$ cat src/rtl/muldiv_unit.sv
// Iterative RV64M multiply/divide unit: 1 bit per cycle shift-add multiply and restoring divide.
// Optional RV64 *W word ops are built when MULDIV_WORD_OPS_EN is defined.
module muldiv_unit (
  input  logic        clk,
  input  logic        reset,
  input  logic        start,
  input  logic [2:0]  op,
  input  logic        wordOp,
  input  logic [63:0] rs1Data,
  input  logic [63:0] rs2Data,
  input  logic [4:0]  rdAddr,
  output logic        busy,
  output logic        done,
  output logic [63:0] result,
  output logic [4:0]  resultAddr
);
  localparam int unsigned XLEN = 64;
  localparam int unsigned CW   = 7;

  typedef enum logic [1:0] {IDLE, RUN, FIX, DONE} state_t;

  state_t          state;
  logic [CW-1:0]   cnt;
  logic [2:0]      op_q;
  logic            word_q;
  logic            neg_q;
  logic            special_q;
  logic [XLEN-1:0] acc_hi, acc_lo, opb;

  logic            is_mulh, word_eff, a_signed, b_signed, sa, sb, neg, div0, ovf;
  logic [XLEN-1:0] a_eff, b_eff, min_neg, mag_a, mag_b, special_val;

  assign is_mulh = ~op[2] && (op[1:0] != 2'b00);

`ifdef MULDIV_WORD_OPS_EN
  assign word_eff = wordOp & ~is_mulh;
`else
  logic unused_word_op;
  assign unused_word_op = wordOp;
  assign word_eff = 1'b0;
`endif

  // Operand conditioning at accept: extension, magnitudes, sign and special-case detection
  always_comb begin
    a_signed = (op == 3'b001) || (op == 3'b010) || (op == 3'b100) || (op == 3'b110);
    b_signed = (op == 3'b001) || (op == 3'b100) || (op == 3'b110);
    a_eff    = rs1Data;
    b_eff    = rs2Data;
    min_neg  = {1'b1, 63'b0};
`ifdef MULDIV_WORD_OPS_EN
    if (word_eff) begin
      a_eff   = a_signed ? {{32{rs1Data[31]}}, rs1Data[31:0]} : {32'b0, rs1Data[31:0]};
      b_eff   = b_signed ? {{32{rs2Data[31]}}, rs2Data[31:0]} : {32'b0, rs2Data[31:0]};
      min_neg = {{33{1'b1}}, 31'b0};
    end
`endif
    sa          = a_signed & a_eff[XLEN-1];
    sb          = b_signed & b_eff[XLEN-1];
    mag_a       = sa ? (XLEN'(0) - a_eff) : a_eff;
    mag_b       = sb ? (XLEN'(0) - b_eff) : b_eff;
    neg         = (op[2] & op[1]) ? sa : (sa ^ sb);
    div0        = op[2] && (b_eff == '0);
    ovf         = op[2] && !op[0] && (a_eff == min_neg) && (b_eff == '1);
    special_val = div0 ? (op[1] ? a_eff : '1) : (op[1] ? '0 : a_eff);
  end

  logic [XLEN:0]   mul_sum;
  logic [XLEN:0]   div_rs;
  logic [XLEN+1:0] div_diff;
  logic            div_ge;

  // One iteration of the multiply (shift right) or divide (shift left) recurrence
  always_comb begin
    mul_sum  = {1'b0, acc_hi} + (acc_lo[0] ? {1'b0, opb} : '0);
    div_rs   = {acc_hi, acc_lo[XLEN-1]};
    div_diff = {1'b0, div_rs} - {2'b0, opb};
    div_ge   = ~div_diff[XLEN+1];
  end

  logic [2*XLEN-1:0] prod_n;
  logic [XLEN-1:0]   val, fin;

  always_comb begin
    prod_n = neg_q ? ((2*XLEN)'(0) - {acc_hi, acc_lo}) : {acc_hi, acc_lo};
    if (special_q)          val = acc_lo;
    else if (op_q == 3'b000) val = word_q ? {32'b0, acc_lo[63:32]} : acc_lo;
    else if (!op_q[2])       val = prod_n[2*XLEN-1:XLEN];
    else if (!op_q[1])       val = neg_q ? (XLEN'(0) - acc_lo) : acc_lo;
    else                     val = neg_q ? (XLEN'(0) - acc_hi) : acc_hi;
    fin = word_q ? {{32{val[31]}}, val[31:0]} : val;
  end

  always_ff @(posedge clk) begin
    if (reset) begin
      state      <= IDLE;
      cnt        <= '0;
      op_q       <= '0;
      word_q     <= 1'b0;
      neg_q      <= 1'b0;
      special_q  <= 1'b0;
      acc_hi     <= '0;
      acc_lo     <= '0;
      opb        <= '0;
      busy       <= 1'b0;
      done       <= 1'b0;
      result     <= '0;
      resultAddr <= '0;
    end else begin
      done <= 1'b0;
      case (state)
        IDLE, DONE: begin
          state <= IDLE;
          if (start) begin
            op_q       <= op;
            word_q     <= word_eff;
            neg_q      <= neg;
            resultAddr <= rdAddr;
            busy       <= 1'b1;
            acc_hi     <= '0;
            if (div0 || ovf) begin
              // Special cases spend two cycles in FIX so done lands after E0+2
              special_q <= 1'b1;
              acc_lo    <= special_val;
              cnt       <= CW'(1);
              state     <= FIX;
            end else begin
              special_q <= 1'b0;
              cnt       <= word_eff ? CW'(32) : CW'(64);
              state     <= RUN;
              if (op[2]) begin
                acc_lo <= word_eff ? {mag_a[31:0], 32'b0} : mag_a;
                opb    <= mag_b;
              end else begin
                acc_lo <= mag_b;
                opb    <= mag_a;
              end
            end
          end
        end
        RUN: begin
          cnt <= cnt - CW'(1);
          if (cnt == CW'(1)) state <= FIX;
          if (op_q[2]) begin
            acc_hi <= div_ge ? div_diff[XLEN-1:0] : div_rs[XLEN-1:0];
            acc_lo <= {acc_lo[XLEN-2:0], div_ge};
          end else begin
            acc_hi <= mul_sum[XLEN:1];
            acc_lo <= {mul_sum[0], acc_lo[XLEN-1:1]};
          end
        end
        FIX: begin
          if (cnt != '0) begin
            cnt <= cnt - CW'(1);
          end else begin
            result <= fin;
            busy   <= 1'b0;
            done   <= 1'b1;
            state  <= DONE;
          end
        end
        default: state <= IDLE;
      endcase
    end
  end
endmodule

$ cat config.mk
export PLATFORM = asap7
export DESIGN_NAME = muldiv_unit
export DESIGN_NICKNAME = d
export VERILOG_FILES = /design/src/rtl/muldiv_unit.sv
export SDC_FILE = /design/constraint.sdc
export NUM_CORES = 2
export LEC_CHECK = 0
export BUFFER_PORTS_ARGS = -buffer_cell BUFx4_ASAP7_75t_R
export CORE_MARGIN = 1
export CORE_UTILIZATION = 40
export CORNER = TC
export DETAILED_ROUTE_END_ITERATION = 12
export PLACE_DENSITY = 0.69
export RECOVER_POWER = 25
export SYNTH_ARGS = -nofsm -noshare
export SYNTH_HDL_FRONTEND = slang
export SYNTH_SLANG_ARGS = --single-unit
$ cat constraint.sdc
# times in ps, capacitances in fF
create_clock -name clk -period 950 [get_ports clk]
set_input_delay 142.5 -clock clk [delete_from_list [all_inputs] [get_ports clk]]
set_output_delay 142.5 -clock clk [all_outputs]
set_load 0.5 [all_outputs]
==> reports/metrics.cfg <==
[pwr]
pwr_density_cell_mw_per_mm2 = 7010
peakVddDrop_uv = 2930
p_leak_uw = 0.606
p_total_uw = 4350

[sta]
clock_skew_ps = 17.2
tns_ps = 0
max_freq_mhz = 1190
fin_crit_ps = 838
slew_violations = 64
setup_viol = 0
setup_slack_ps = 112
relSlewSlack = -0.796
fin_crit_sh = 0.882
report.final.hold_viol_count = 0
rsz0062_at_grt = no
tightest_slew_ps = 575

[detailed_routing]
antenna_left = 0
wl_um = 21700
first_iter_violations = 1778
wl_m4_um = 3900
detail_route.vias_per_cell = 10.0
drt-pass1-iter-count = 5
avgRoutedWirePerCell_um = 3.90
route.m3.wl_um = 10000
m2Wirelength_um = 6860
drc = 0
via_count = 55714

[floorplanning]
row_count = 144
die_h_um = 41.0
dieArea_sq_mm = 0.00168
die_w_um = 41.0
io_pins = 211
fp.coreArea_sq_mm = 0.00151
initial_utilization = 0.402

[run]
max-cap-violations = 1

[grt]
grt_overflow = 0
grt_pass1_vias = 45729
grt_usage = 0.147
grt_max_degree = 120
grt_pass1_wl_um = 29900

[synthesis]
ys_ff_latch = 277
synthCells = 5403
netlist_area_sq_um = 609
synth_nets = 5545
synthFlopType = DFFHQNx1
ys_types = 45
ys_warn_count = 1
avgSynthCellArea_sq_um = 0.113
yosysSeqAreaShare = 0.133
async_flop_share = 0

[clock_network]
ctsHoldBuffers = 0
cts_made_buffers = 20
clk_latency_ps = 105
tritoncts = built
clockBufferDepth = 3
htreeDepth = 1
postCtsSetupRepairBufs = 0
ctsRootBufferMaster = BUFx8
clock-sinks = 277
clk_pin_slew_ps = 19
cts_resized = 0

[place]
post_dp_cell_area_sq_um = 609
dpl_worst_slack_ps = 152
dp_hpwl_um = 16700
place_congestion = 0.689
io_buffers = 209

[status]
failed_checks = capacitance limit, slew limit
status = finished, violations left

[finish]
mostFrequentLayoutCells = 631 x AO21x1, 519 x XNOR2x2, 378 x AND2x2
final_common_cell = AO21x1
fin_area_sq_um = 620
diodes = 0
fin_nets = 5333
syn2layout_area_growth_pct = 1.85
drive_gt1_frac = 0.426
fin_util = 0.410

[critical_path]
crit_arrival_ps = 917
worst-setup-path-type = register to register
crit_path_cell_trace = INVx1 > OR3x1 > NAND2x1 > BUFx3 > AO21x1 > OR3x1 > OA211x2 > AOI211x1
start_kind = register
worstPathRequired_ps = 1029
slowest_delay_ps = 286
path_common_cell = OR3x1
end_kind = register
cpMaxStageDelayCell = INVx1
path_max_fanout = 63

[worst_hold_path]
hold_path.class = register to register

==> layout make-up <==
cell class                 instances  area, sq um
fill                            7642          894
multi-input combinational       4360          480
sequential                       277         80.9
timing repair buffer             261         26.7
inverter                         271         11.9
tap                              361         10.5
clock buffer                      29         8.08
clock inverter                     7         2.23
==> path summary, 6_finish.rpt <==
path	from	to	slack, ps	cells past startpoint
max	op_q[2]	result[48]	112	8
min	result[48]	result[48]	58	1
max reg2reg	op_q[2]	result[48]	112	8
min reg2reg	result[48]	result[48]	58	1
==> cells in the mapped netlist (23+ instances only) <==
library cell,number,area [sq um]
OR4x1,105,10.7
AND5x1,43,5.02
OA21x2,328,33.5
AND2x2,378,33.1
NOR2x1,237,20.7
OAI22x1,52,7.58
INVx1,270,11.8
AO32x1,101,11.8
AO21x1,631,55.2
XNOR2x2,519,83.2
OAI21x1,93,10.8
OR2x2,154,13.5
XOR2x2,57,9.14
DFFHQNx1,277,80.8
NAND2x1,241,21.1
AND4x1,125,12.8
OR5x1,54,6.30
BUFx2,473,34.5
OA22x2,23,3.35
MAJx2,93,12.2
AND3x1,216,18.9
AOI211x1,41,7.17
OR3x1,263,23.0
AO221x1,72,10.5
AOI21x1,93,10.8
AO22x1,54,7.09
OA211x2,289,33.7
==> critical path: cells and delay by family (launching register included) <==
kind            cells  cell delay, ps
compound gates      3              96
flops               1             124
simple gates        3             175
buf+inv             2             351
==> through the flow <==
stage / hold WS (ps) / std cells
finish: 58.4 / 5566
global route: 60.1 / 5566
CTS: 58.9 / 5565
detailed placement: 58.1 / 5529
global placement: 58.7 / 5529
floorplan: 56.4 / 5403
==> routing by layer <==
metal / vias up / GRT usage / share of wire
M6: 2 / 0.00245 / 0.0031
M3: 5668 / 0.288 / 0.46
M7: - / 0.000364 / 0.00028
M2: 30214 / 0.324 / 0.32
M1: 19163 / - / -
M5: 33 / 0.0357 / 0.040
M4: 634 / 0.0705 / 0.18
==> sequential cells by signal, indices dropped and copies added, names as in the netlist, 2 cells and up <==
register / cells
result: 64
op_q: 3
acc_hi: 64
acc_lo: 64
opb: 64
cnt: 7
state: 2
resultAddr: 5
==> logic make-up (layout without fill, tap and decap cells) <==
kind of cell    after synthesis  in the layout  synth area share
fa+ha+maj                    95             95            0.0207
flops                       277            277             0.133
xor+xnor                    579            579             0.153
simple gates               1837           1837             0.277
buf+inv                     766            568            0.0794
compound gates             1849           1849             0.337
==> power breakdown <==
| part | internal [uW] | switching (uW) |
|---|---|---|
| Combinational | 1590 | 1580 |
| Sequential | 524 | 309 |
| Clock | 187 | 157 |
(Power assumes the default switching activity.)
